$ cat config.mk
export PLATFORM = ihp-sg13g2
export DESIGN_NAME = bcorrect_mc
export DESIGN_NICKNAME = d
export VERILOG_FILES = /design/src/rtl/bcorrect_pkg.sv /design/src/rtl/bcorrect_fifo.sv /design/src/rtl/bcorrect_mc.sv
export SDC_FILE = /design/constraint.sdc
export NUM_CORES = 1
export LEC_CHECK = 0
export ABC_AREA = 1
export BUFFER_PORTS_ARGS = -buffer_cell sg13g2_buf_2
export CAP_MARGIN = 20
export CORE_MARGIN = 20
export CORE_UTILIZATION = 25
export CTS_CLUSTER_DIAMETER = 50
export DETAILED_ROUTE_END_ITERATION = 7
export GPL_ROUTABILITY_DRIVEN = 0
export MAX_ROUTING_LAYER = Metal4
export PLACE_DENSITY = 0.46
export SYNTH_ARGS = -nofsm -noshare
export SYNTH_HDL_FRONTEND = slang
export SYNTH_SLANG_ARGS = --single-unit
$ cat constraint.sdc
create_clock -name fire -period 2 [get_ports fire]
set_clock_uncertainty 0.1 [all_clocks]
set_input_delay 0.3 -clock fire [delete_from_list [all_inputs] [get_ports fire]]
set_output_delay 0.3 -clock fire [all_outputs]
set_load 0.02 [all_outputs]
$ cat src/rtl/bcorrect_pkg.sv
// bcorrect_pkg: record layout constants and channel extraction helper
package bcorrect_pkg;
    localparam int PC_W_DEF    = 32;
    localparam int POS_W_DEF   = 8;
    localparam int REC_W       = 2 + PC_W_DEF + POS_W_DEF;
    localparam int VALID_BIT   = REC_W - 1;
    localparam int MISPRED_BIT = REC_W - 2;
    localparam int PC_LSB      = POS_W_DEF;
    localparam int BUS_MAX     = 1024;

    function automatic logic [BUS_MAX-1:0] get_rec(input logic [BUS_MAX-1:0] bus, input int c, input int rec_w);
        return bus >> (c * rec_w);
    endfunction
endpackage

$ cat src/rtl/bcorrect_fifo.sv
// bcorrect_fifo: power-of-two correction FIFO with push, pop and flush
module bcorrect_fifo #(
    parameter int W     = 40,
    parameter int DEPTH = 4
) (
    input  logic         fire,
    input  logic         rst,
    input  logic         push,
    input  logic         pop,
    input  logic         flush,
    input  logic [W-1:0] din,
    output logic [W-1:0] dout,
    output logic         valid,
    output logic         full
);
    localparam int AW = $clog2(DEPTH);

    logic [AW-1:0] wptr_q, wptr_d, rptr_q, rptr_d;
    logic [AW:0]   occ_q, occ_d;
    logic [W-1:0]  mem_q [DEPTH];
    logic [W-1:0]  mem_d [DEPTH];
    logic          wr, rd;

    assign valid = occ_q != '0;
    assign full  = occ_q == (AW+1)'(DEPTH);
    assign dout  = valid ? mem_q[rptr_q] : '0;

    // a write while full only lands when the head leaves in the same cycle
    always_comb begin
        wr     = push && !flush && (!full || pop);
        rd     = pop && valid && !flush;
        mem_d  = mem_q;
        if (wr) mem_d[wptr_q] = din;
        wptr_d = flush ? '0 : wptr_q + AW'(wr);
        rptr_d = flush ? '0 : rptr_q + AW'(rd);
        occ_d  = flush ? '0 : occ_q + (AW+1)'(wr) - (AW+1)'(rd);
    end

    // pointers and occupancy; reset empties the queue
    always_ff @(posedge fire) begin
        if (!rst) begin
            wptr_q <= '0;
            rptr_q <= '0;
            occ_q  <= '0;
        end else begin
            wptr_q <= wptr_d;
            rptr_q <= rptr_d;
            occ_q  <= occ_d;
        end
    end

    // storage needs no reset since the head output is gated when empty
    always_ff @(posedge fire) begin
        mem_q <= mem_d;
    end
endmodule

$ cat src/rtl/bcorrect_mc.sv
// bcorrect_mc: picks the oldest mispredict per cycle and queues its correction for fetch
module bcorrect_mc
    import bcorrect_pkg::*;
#(
    parameter int NUM_CH   = 2,
    parameter int PC_W     = PC_W_DEF,
    parameter int POS_W    = POS_W_DEF,
    parameter int DEPTH    = 4,
    parameter int CNT_W    = 3,
    parameter int STORM_TH = 4
) (
    input  logic                               fire,
    input  logic                               rst,
    input  logic                               i_flush,
    input  logic [NUM_CH*(2+PC_W+POS_W)-1:0]   i_data,
    input  logic                               i_ready,
    output logic                               o_valid,
    output logic [PC_W-1:0]                    o_correctpc,
    output logic [POS_W-1:0]                   o_errPos,
    output logic [CNT_W-1:0]                   o_counter,
    output logic                               o_storm,
    output logic                               o_full,
    output logic                               o_overflow,
    output logic [CNT_W-1:0]                   o_drop_cnt
);
    localparam int R_W = 2 + PC_W + POS_W;
    localparam int E_W = PC_W + POS_W;
    localparam logic [CNT_W-1:0] CMAX = '1;

    logic             found, any_valid, push, pop, drop;
    logic [E_W-1:0]   sel_ent, head;
    logic [CNT_W-1:0] cnt_q, cnt_d, drop_q, drop_d;
    logic             ovf_q, ovf_d;

    // scan youngest to oldest so the lowest mispredicting channel wins
    always_comb begin
        logic [R_W-1:0] rec;
        found     = 1'b0;
        any_valid = 1'b0;
        sel_ent   = '0;
        rec       = '0;
        for (int c = NUM_CH - 1; c >= 0; c--) begin
            rec = R_W'(get_rec(BUS_MAX'(i_data), c, R_W));
            if (rec[R_W-1]) any_valid = 1'b1;
            if (rec[R_W-1] && rec[R_W-2]) begin
                found   = 1'b1;
                sel_ent = rec[E_W-1:0];
            end
        end
    end

    // streak counter, push/pop decisions and overflow accounting
    always_comb begin
        cnt_d  = found ? (cnt_q == CMAX ? cnt_q : cnt_q + 1'b1) : any_valid ? '0 : cnt_q;
        push   = found && !i_flush;
        pop    = o_valid && i_ready && !i_flush;
        drop   = push && o_full && !pop;
        ovf_d  = drop;
        drop_d = (drop && drop_q != CMAX) ? drop_q + 1'b1 : drop_q;
    end

    // counters and the registered overflow pulse
    always_ff @(posedge fire) begin
        if (!rst) begin
            cnt_q  <= '0;
            drop_q <= '0;
            ovf_q  <= 1'b0;
        end else begin
            cnt_q  <= cnt_d;
            drop_q <= drop_d;
            ovf_q  <= ovf_d;
        end
    end

    bcorrect_fifo #(.W(E_W), .DEPTH(DEPTH)) u_fifo (
        .fire  (fire),
        .rst   (rst),
        .push  (push),
        .pop   (pop),
        .flush (i_flush),
        .din   (sel_ent),
        .dout  (head),
        .valid (o_valid),
        .full  (o_full)
    );

    assign o_correctpc = head[E_W-1:POS_W];
    assign o_errPos    = head[POS_W-1:0];
    assign o_counter   = cnt_q;
    assign o_storm     = int'(cnt_q) >= STORM_TH;
    assign o_overflow  = ovf_q;
    assign o_drop_cnt  = drop_q;
endmodule

==> results of run 1 <==
[registers in the layout, summed over array words and instances (netlist names)]
register       cells
o_counter          3
u_fifo.rptr_q      2
o_overflow         1
o_drop_cnt         3
u_fifo.mem_q     160
u_fifo.occ_q       3
u_fifo.wptr_q      2
[cells in the final DEF (no fill, tap or decap), types with 45 or more instances in the layout]
master and instances:
nand3_1 45, tiehi 174, buf_2 161, o21ai_1 284, a21oi_1 88, nand2_1 172, buf_1 102, nand2b_1 82
inv_1 110, dfrbpq_1 173
[final timing paths]
check | start | end | slack [ns]
max | u_fifo.occ_q[0] | o_correctpc[24] | 0.18
min | i_flush | u_fifo.occ_q[2] | 0.06
max reg2reg | u_fifo.occ_q[0] | u_fifo.mem_q[45] | 0.50
min reg2reg | u_fifo.mem_q[82] | u_fifo.mem_q[82] | 0.18
[timing repair]
item	in CTS	in global routing
hold buffers	1	0
endpoints found under the setup margin	34	31
gates cloned	0	0
setup buffers	0	5
pin swaps	0	1
hold endpoints to repair	2	0
resized for setup	5	12
[stage by stage]
step	total power, mW	utilization [%]	hold WS, ns	instance area [um2]
floorplan	5.65	-	0.165	17400
global placement	5.86	29.6	0.175	18800
detailed placement	5.87	29.6	0.178	18800
CTS	9.49	32.2	0.0261	20400
global route	9.76	32.3	0.0430	20400
finish	9.43	32.3	0.0552	20400
[logic make-up (layout without fill, tap and decap cells)]
family,Yosys count,in the layout,synth area share (%)
AO/OA/AOI/OAI,375,375,21.1
AND/OR/NAND/NOR,328,328,16.4
buffers and inverters,181,438,9.55
flip-flops,174,174,52.7
other,1,174,0.0449
XOR/XNOR,1,1,0.0898
[final cells by class]
class / instances / area (um2) / area share, %
Clock buffer: 49 / 1500 / 7.36
Clock inverter: 14 / 76.2 / 0.373
Tie cell: 174 / 1260 / 6.18
Timing Repair Buffer: 275 / 2420 / 11.8
Sequential cell: 174 / 8530 / 41.7
Inverter: 100 / 555 / 2.72
Multi-Input combinational cell: 704 / 6090 / 29.8
[power by group]
| part | total [mW] | internal (mW) | switching [mW] |
|---|---|---|---|
| Combinational | 0.636 | 0.281 | 0.356 |
| Clock | 3.61 | 2.40 | 1.21 |
| Sequential | 5.19 | 5.10 | 0.0840 |
[routing by layer]
metal   up-vias  share of wire (%)  wire length (um)
Metal5        -                  0                 0
Metal4        0                1.3               469
Metal3       43                 48             17800
Metal2     3474                 50             18600
Metal1     4305                  -                 -
[worst reg2reg max path: cells and delay by family (launching register included)]
| kind | cells | stage delay, ns |
|---|---|---|
| compound gates | 1 | 0.05 |
| buf+inv | 4 | 0.52 |
| flops | 1 | 0.20 |
| simple gates | 5 | 0.51 |
==> impl_metrics.csv, run 1 <==
group,metric,value,unit
timing,rsz0062_at_grt,"no",
worst_hold_path,min_delay_path_depth,4,
logic_synthesis,yosysTopAreaCell,"dfrbpq_1",
global_route,gr-total-overflow,0,
timing,setup_viol_count_final,0,
floorplanning,core_area,0.0633,mm2
logic_synthesis,synthesis.area,0.0162,mm2
timing,fmax,0.551,GHz
floorplanning,die_y,294,um
timing,min_period,1.82,ns
logic_synthesis,syn_inst,1060,
routing,drt_iter0_markers,239,
critical_path,crit_required,1.60,ns
critical_path,reg2reg_depth,10,
placement,port_buffers,137,
logic_synthesis,yosys-top-cells-count,"o21ai_1, dfrbpq_1, nand2_1",
routing,drc_errors,0,
routing,wl_per_cell,24.7,um
critical_path,arrival,1.42,ns
floorplanning,nWellTaps,0,
logic_synthesis,synthFlopType,"dfrbpq_1",
placement,post-place-ws,0.282,ns
logic_synthesis,synth_most_common_cell,"o21ai_1",
routing,dr.pass1.iters,4,
cells_and_area,syn2layout_area_growth,26.4,%
global_route,grt_max_degree,17,
floorplanning,start_util,25.5,%
routing,routed_wl,36.8,mm
global_route,use_metal3,9.95,%
clock_tree,clock_sinks,174,
floorplanning,io_pins,138,
timing,report.final.slew_viol_count,0,
status,status,"finished, violations left",
cells_and_area,diodes,0,
worst_hold_path,hp-class,"input pin to flip-flop",
timing,worstMarginPinSlew,0.401,ns
timing,drv_fanout,1,
critical_path,cpMostUsedCell,"buf_2",
timing,setup_slack,0.185,ns
logic_synthesis,syn_avg_cell_area,15.3,um2
critical_path,path_depth,7,
global_route,grt-busiest-layer,"Metal2",
critical_path,end_kind,"output pin",
routing,via_count,7822,
logic_synthesis,synthTopCellsByArea,"dfrbpq_1, o21ai_1, nand2_1, a21oi_1, nand2b_1",
critical_path,critPathTopFamily,"buffers and inverters",
critical_path,slowest_delay,0.20,ns
logic_synthesis,ys_seq_area_share,52.7,%
logic_synthesis,synth_top_area_share,52.7,%
power_and_ir_drop,leakagePower,2760,nW
global_route,grt_pass1_vias,8293,
logic_synthesis,yosysWarnings,1,
critical_path,crit_chain,"nor2_1, nand2_2, inv_2, buf_8, buf_2, a21oi_1, buf_2",
placement,hpwl,28.4,mm
routing,avgViaCountPerCell,5.25,
clock_tree,root_buffer,"buf_8",
cells_and_area,drive_above_1_share,15.7,%
global_route,antenna_found_initial,0,
timing,setup_tns,0,ns
global_route,grt_pass1_wl,55.7,mm
routing,drtAntennaViolNets,0,
power_and_ir_drop,ir_worst_vdd,3.84,mV
global_route,metal4_usage,0,%
clock_tree,htreeDepth,5,
critical_path,crit_buf_inv,4,
clock_tree,cts_buffers,49,
floorplanning,die-area,0.0866,mm2
critical_path,crit_slowest_cell,"dfrbpq_1",
cells_and_area,fin_cells,1490,
clock_tree,path_clk_slew,0.03,ns
job,drv_cap,0,
floorplanning,rows,66,
critical_path,startpoint_type,"flip-flop",
cells_and_area,nets,1566,
timing,period_share,90.8,%
power_and_ir_drop,power_density,461,mW/mm2
clock_tree,clkLatencyLatePin,0.38,ns
logic_synthesis,synth_cell_type_count,23,
logic_synthesis,synth-seq-cells,174,
timing,hold_viol,0,
clock_tree,cts_buffer_depth,3,
status,violations,"max-fanout violations",
cells_and_area,n_fill_cell,4284,
critical_path,crit_path_max_fanout,8,
placement,dp_cells,1421,
timing,slew_headroom,84.0,%
global_route,grtUsageTotal,7.79,%
floorplanning,die_w,294,um
global_route,use_metal2,12.8,%
critical_path,worstSetupPathType,"flip-flop to output pin",
clock_tree,cts_tree,"built",
Note: power is estimated with default switching activity, not from simulation.
==> run 2, diff against run 1 <==
Settings changed: ABC_AREA 1 to not set.
==> impl_metrics.csv, run 2 <==
group,metric,value,unit
routing,wl_metal3,16.3,mm
timing,period_share,91.5,%
global_route,grt_pass1_wl,51.6,mm
power_and_ir_drop,leakagePower,2770,nW
routing,avgViaCountPerCell,5.47,
timing,report.final.slew_viol_count,0,
cells_and_area,drive_above_1_share,19.4,%
worst_hold_path,hp-class,"input pin to flip-flop",
job,drv_cap,0,
clock_tree,root_buffer,"buf_8",
global_route,grt_pass1_vias,7103,
logic_synthesis,synth_top_area_share,53.5,%
critical_path,r2r-start,"u_fifo.occ_q[0]",
logic_synthesis,ys_seq_area_share,53.5,%
power_and_ir_drop,ir_worst_vdd,3.73,mV
critical_path,end_kind,"output pin",
logic_synthesis,synth_most_common_cell,"dfrbpq_1",
critical_path,startpoint_type,"flip-flop",
floorplanning,nWellTaps,0,
timing,slew_headroom,87.7,%
timing,hold_viol,0,
logic_synthesis,syn_inst,764,
placement,hpwl,27.0,mm
floorplanning,die_w,292,um
cells_and_area,largest-register,"u_fifo.mem_q",
power_and_ir_drop,power_density,486,mW/mm2
global_route,gr-total-overflow,0,
global_route,antenna_found_initial,0,
clock_tree,htreeDepth,5,
logic_synthesis,synthFlopType,"dfrbpq_1",
routing,wl_metal2,18.2,mm
logic_synthesis,yosys-top-cells-count,"dfrbpq_1, a21oi_1, nor2_1",
cells_and_area,syn2layout_area_growth,26.1,%
routing,drc_errors,0,
timing,worstMarginPinSlew,0.307,ns
critical_path,critPathLaunch,"u_fifo.rptr_q[0]",
routing,drt_iter0_markers,204,
floorplanning,core_area,0.0629,mm2
cells_and_area,layout_commonest_cell,"tiehi",
cells_and_area,diodes,0,
floorplanning,rows,66,
cells_and_area,largest_reg_flops,160,
logic_synthesis,synthTopCellsByArea,"dfrbpq_1, mux4_1, mux2_1, a21oi_1, and2_1",
timing,setup_viol_count_final,0,
timing,setup_tns,0,ns
critical_path,r2r_end,"u_fifo.mem_q[142]",
routing,metal4_length,122,um
logic_synthesis,synth-seq-cells,174,
floorplanning,die-area,0.0855,mm2
status,violations,"max-fanout violations",
routing,routed_wl,34.6,mm
critical_path,endpoint,"o_correctpc[29]",
routing,wl_per_cell,29.8,um
logic_synthesis,yosysWarnings,1,
power_and_ir_drop,finalPower,9.75,mW
critical_path,worstSetupPathType,"flip-flop to output pin",
placement,port_buffers,137,
logic_synthesis,syn_avg_cell_area,20.8,um2
timing,min_period,1.83,ns
cells_and_area,n_fill_cell,4172,
logic_synthesis,synthesis.area,0.0159,mm2
critical_path,crit_required,1.60,ns
floorplanning,io_pins,138,
timing,drv_fanout,1,
clock_tree,path_clk_slew,0.03,ns
clock_tree,cts_buffer_depth,3,
clock_tree,cts_buffers,49,
critical_path,reg2reg_depth,7,
status,status,"finished, violations left",
logic_synthesis,yosysTopAreaCell,"dfrbpq_1",
cells_and_area,nets,1238,
routing,dr.pass1.iters,4,
clock_tree,clkLatencyLatePin,0.38,ns
timing,rsz0062_at_grt,"no",
floorplanning,start_util,25.3,%
clock_tree,cts_tree,"built",
routing,drtAntennaViolNets,0,
global_route,grt_max_degree,17,
timing,holdWs,0.0616,ns
floorplanning,die_y,292,um
critical_path,rrSetupSlack,0.52,ns
critical_path,crit_path_max_fanout,7,
clock_tree,clock_sinks,174,
cells_and_area,fin_util,32.0,%
timing,fmax,0.546,GHz
routing,via_count,6356,
logic_synthesis,synth_cell_type_count,35,
critical_path,arrival,1.43,ns
cells_and_area,final_cell_mix,"tiehi, dfrbpq_1, buf_2",
global_route,grtUsageTotal,7.53,%
run 2: through the flow:
step / area, um2 / cells / setup slack [ns]
floorplan: 17200 / 937 / 0.727
global placement: 18500 / 1097 / 0.293
detailed placement: 18500 / 1097 / 0.319
CTS: 20100 / 1161 / 0.00336
global route: 20100 / 1162 / 0.0342
finish: 20100 / 1162 / 0.169
run 2: what timing repair did:
action / CTS / global route
gates resized for setup: 1 / 6
endpoints found under the hold margin: 3 / 0
setup buffers: 0 / 1
gates cloned: 0 / 0
pin swaps: 0 / 0
setup endpoints to repair: 7 / 36
hold buffers: 1 / 0
run 2: cells by family after synthesis:
logic type,share of synthesized area (%)
AND/OR/NAND/NOR,11.2
AO/OA/AOI/OAI,11.2
flip-flops,53.5
multiplexers,18.7
buffers and inverters,4.85
XOR/XNOR,0.456
other,0.0456
run 2: layout make-up:
cell class	instances	area (um2)	area share (%)
sequential	174	8530	42.4
multi-input combinational	516	6620	33.0
timing repair buffer	226	2040	10.2
clock buffer	49	1500	7.49
tie	174	1260	6.29
clock inverter	14	76.2	0.379
inverter	9	50.8	0.253
run 2: worst max-delay path, cell delays in order (launching register included):
cell and delay [ns]:
dfrbpq_2 0.24, buf_2 0.14, buf_2 0.20, mux4_1 0.29, and2_1 0.09, buf_2 0.09
run 2: layer usage:
layer / global-route usage [%] / part of all wire [%]
Metal2: 12.7 / 52
Metal3: 9.43 / 47
Metal4: 0 / 0.35
Metal5: - / 0
run 2: power by group:
group | internal (mW) | switching (mW)
Combinational | 0.436 | 0.356
Sequential | 5.24 | 0.136
Clock | 2.40 | 1.19
run 2: worst min-delay path by stage:
| stage | depth (start not counted) | to | start |
|---|---|---|---|
| final | 3 | u_fifo.mem_q[28] | i_data[70] |
| after global routing | 3 | u_fifo.mem_q[13] | i_data[55] |
| after CTS | 3 | u_fifo.mem_q[28] | i_data[70] |
| after detailed placement | 2 | u_fifo.mem_q[134] | u_fifo.mem_q[134] |
| after global placement | 2 | u_fifo.mem_q[137] | u_fifo.mem_q[137] |
| after floorplan | 2 | u_fifo.mem_q[120] | u_fifo.mem_q[120] |
==> run 3, diff against run 2 <==
Settings changed: PLACE_DENSITY 0.46 to 0.48.
Clock period 2 ns to 1.5 ns, I/O delays scaled along.
==> impl_metrics.csv, run 3 (same netlist as run 2, synthesis figures left out) <==
group,metric,value,unit
clock_tree,cts_buffers,49,
power_and_ir_drop,ir_worst_vdd,14.9,mV
routing,dr.pass1.iters,4,
floorplanning,die_w,292,um
routing,via_count,6595,
routing,wl_per_cell,27.9,um
critical_path,startpoint_type,"flip-flop",
critical_path,reg2reg_depth,7,
routing,wl_metal3,16.2,mm
placement,port_buffers,137,
cells_and_area,drive_above_1_share,21.0,%
floorplanning,rows,66,
worst_hold_path,min_delay_path_depth,3,
critical_path,path_depth,5,
routing,drc_errors,0,
timing,period_share,104,%
critical_path,r2r-start,"u_fifo.occ_q[2]",
cells_and_area,diodes,0,
routing,routed_wl,34.7,mm
timing,setup_slack,-0.0569,ns
timing,drv_fanout,1,
global_route,gr-total-overflow,0,
critical_path,crit_slowest_cell,"mux4_1",
clock_tree,cts_tree,"built",
routing,wl_metal2,18.4,mm
timing,setup_viol_count_final,33,
timing,slew_headroom,90.0,%
routing,avgViaCountPerCell,5.32,
clock_tree,root_buffer,"buf_8",
critical_path,crit_chain,"buf_16, buf_16, mux4_1, and2_2, buf_8",
floorplanning,die-area,0.0855,mm2
floorplanning,core_area,0.0629,mm2
routing,top_layer,"Metal4",
floorplanning,die_y,292,um
cells_and_area,layout_commonest_cell,"tiehi",
clock_tree,clock_sinks,174,
power_and_ir_drop,power_density,596,mW/mm2
global_route,grt_max_degree,17,
placement,dp_cells,1116,
timing,hold_viol,0,
status,status,"finished, violations left",
global_route,grtUsageTotal,7.45,%
routing,drt_iter0_markers,146,
routing,drtAntennaViolNets,0,
power_and_ir_drop,leakagePower,2710,nW
timing,fmax,0.642,GHz
cells_and_area,syn2layout_area_growth,39.3,%
cells_and_area,n_fill_cell,3960,
routing,metal4_length,93,um
critical_path,slowest_delay,0.25,ns
worst_hold_path,holdCritStartpoint,"i_data[76]",
clock_tree,cts_buffer_depth,3,
critical_path,cpMostUsedCell,"buf_16",
critical_path,worstSetupPathType,"flip-flop to output pin",
clock_tree,path_clk_slew,0.03,ns
floorplanning,io_pins,138,
placement,hpwl,26.4,mm
cells_and_area,final_cell_mix,"tiehi, dfrbpq_1, a21oi_1",
global_route,grt_pass1_vias,7405,
cells_and_area,fin_cells,1240,
job,drv_cap,0,
clock_tree,htreeDepth,5,
global_route,grt_pass1_wl,51.9,mm
timing,rsz0062_at_grt,"yes",
floorplanning,nWellTaps,0,
critical_path,end_kind,"output pin",
cells_and_area,nets,1316,
timing,min_period,1.56,ns
timing,report.final.slew_viol_count,0,
critical_path,critPathTopFamily,"buffers and inverters",
timing,worstMarginPinSlew,0.250,ns
status,violations,"max-fanout violations, negative setup slack",
critical_path,critPathLaunch,"u_fifo.rptr_q[0]",
cells_and_area,largest_reg_flops,160,
worst_hold_path,hp-class,"input pin to flip-flop",
critical_path,arrival,1.23,ns
placement,post-place-ws,-0.0448,ns
critical_path,crit_buf_inv,3,
critical_path,crit_path_max_fanout,6,
global_route,antenna_found_initial,0,
critical_path,crit_required,1.17,ns
cells_and_area,largest-register,"u_fifo.mem_q",
floorplanning,start_util,25.3,%
clock_tree,clkLatencyLatePin,0.37,ns
## run 3: metal layers
metal / vias up / global-route usage, %
Metal5: - / -
Metal4: 0 / 0
Metal3: 12 / 9.35
Metal2: 2944 / 12.5
Metal1: 3639 / -
## run 3: repair_timing
action | 4_1_cts | 5_1_grt
hold buffers | 25 | 24
gates resized for setup | 54 | 26
endpoints found under the setup margin | 41 | 41
gates cloned | 0 | 0
pin swaps | 10 | 15
endpoints found under the hold margin | 48 | 49
setup buffers | 2 | 10
## run 3: path summary, 6_finish.rpt
path,endpoint,slack [ns]
worst max-delay path,o_correctpc[31],-0.06
worst min-delay path,u_fifo.mem_q[34],0.02
worst max register to register,u_fifo.mem_q[65],0.08
worst min register to register,u_fifo.mem_q[133],0.20
## run 3: final cells by class
class	instances	area, um2	share of cell area, %
Sequential cell	174	8530	38.5
Multi-Input combinational cell	516	6640	29.9
Timing Repair Buffer	304	4120	18.6
Clock buffer	49	1500	6.78
Tie cell	174	1260	5.69
Clock inverter	14	76.2	0.343
Inverter	9	50.8	0.229
## run 3: power by group
part / switching, mW / internal (mW)
Combinational: 0.512 / 0.746
Sequential: 0.181 / 6.99
Clock: 1.61 / 3.20
Total: 2.30 / 10.9
## run 3: worst reg2reg max path: cells and delay by family (launching register included)
kind	cells	stage delay [ns]
compound gates	1	0.11
buf+inv	3	0.40
simple gates	2	0.38
flops	1	0.19
mux	1	0.14
## run 3: metrics by stage
step	util [%]	hold WS (ns)	setup TNS [ns]	total power, mW	instance area, um2
2_1_floorplan	-	0.181	0	7.92	17200
3_3_place_gp	29.9	0.191	0	8.31	18800
3_5_place_dp	29.9	0.193	-0.0978	8.32	18800
4_1_cts	34.1	0.000176	-3.06	13.3	21400
5_1_grt	35.3	0.00106	-4.42	13.8	22200
6_report	35.3	0.0246	-0.859	13.2	22200
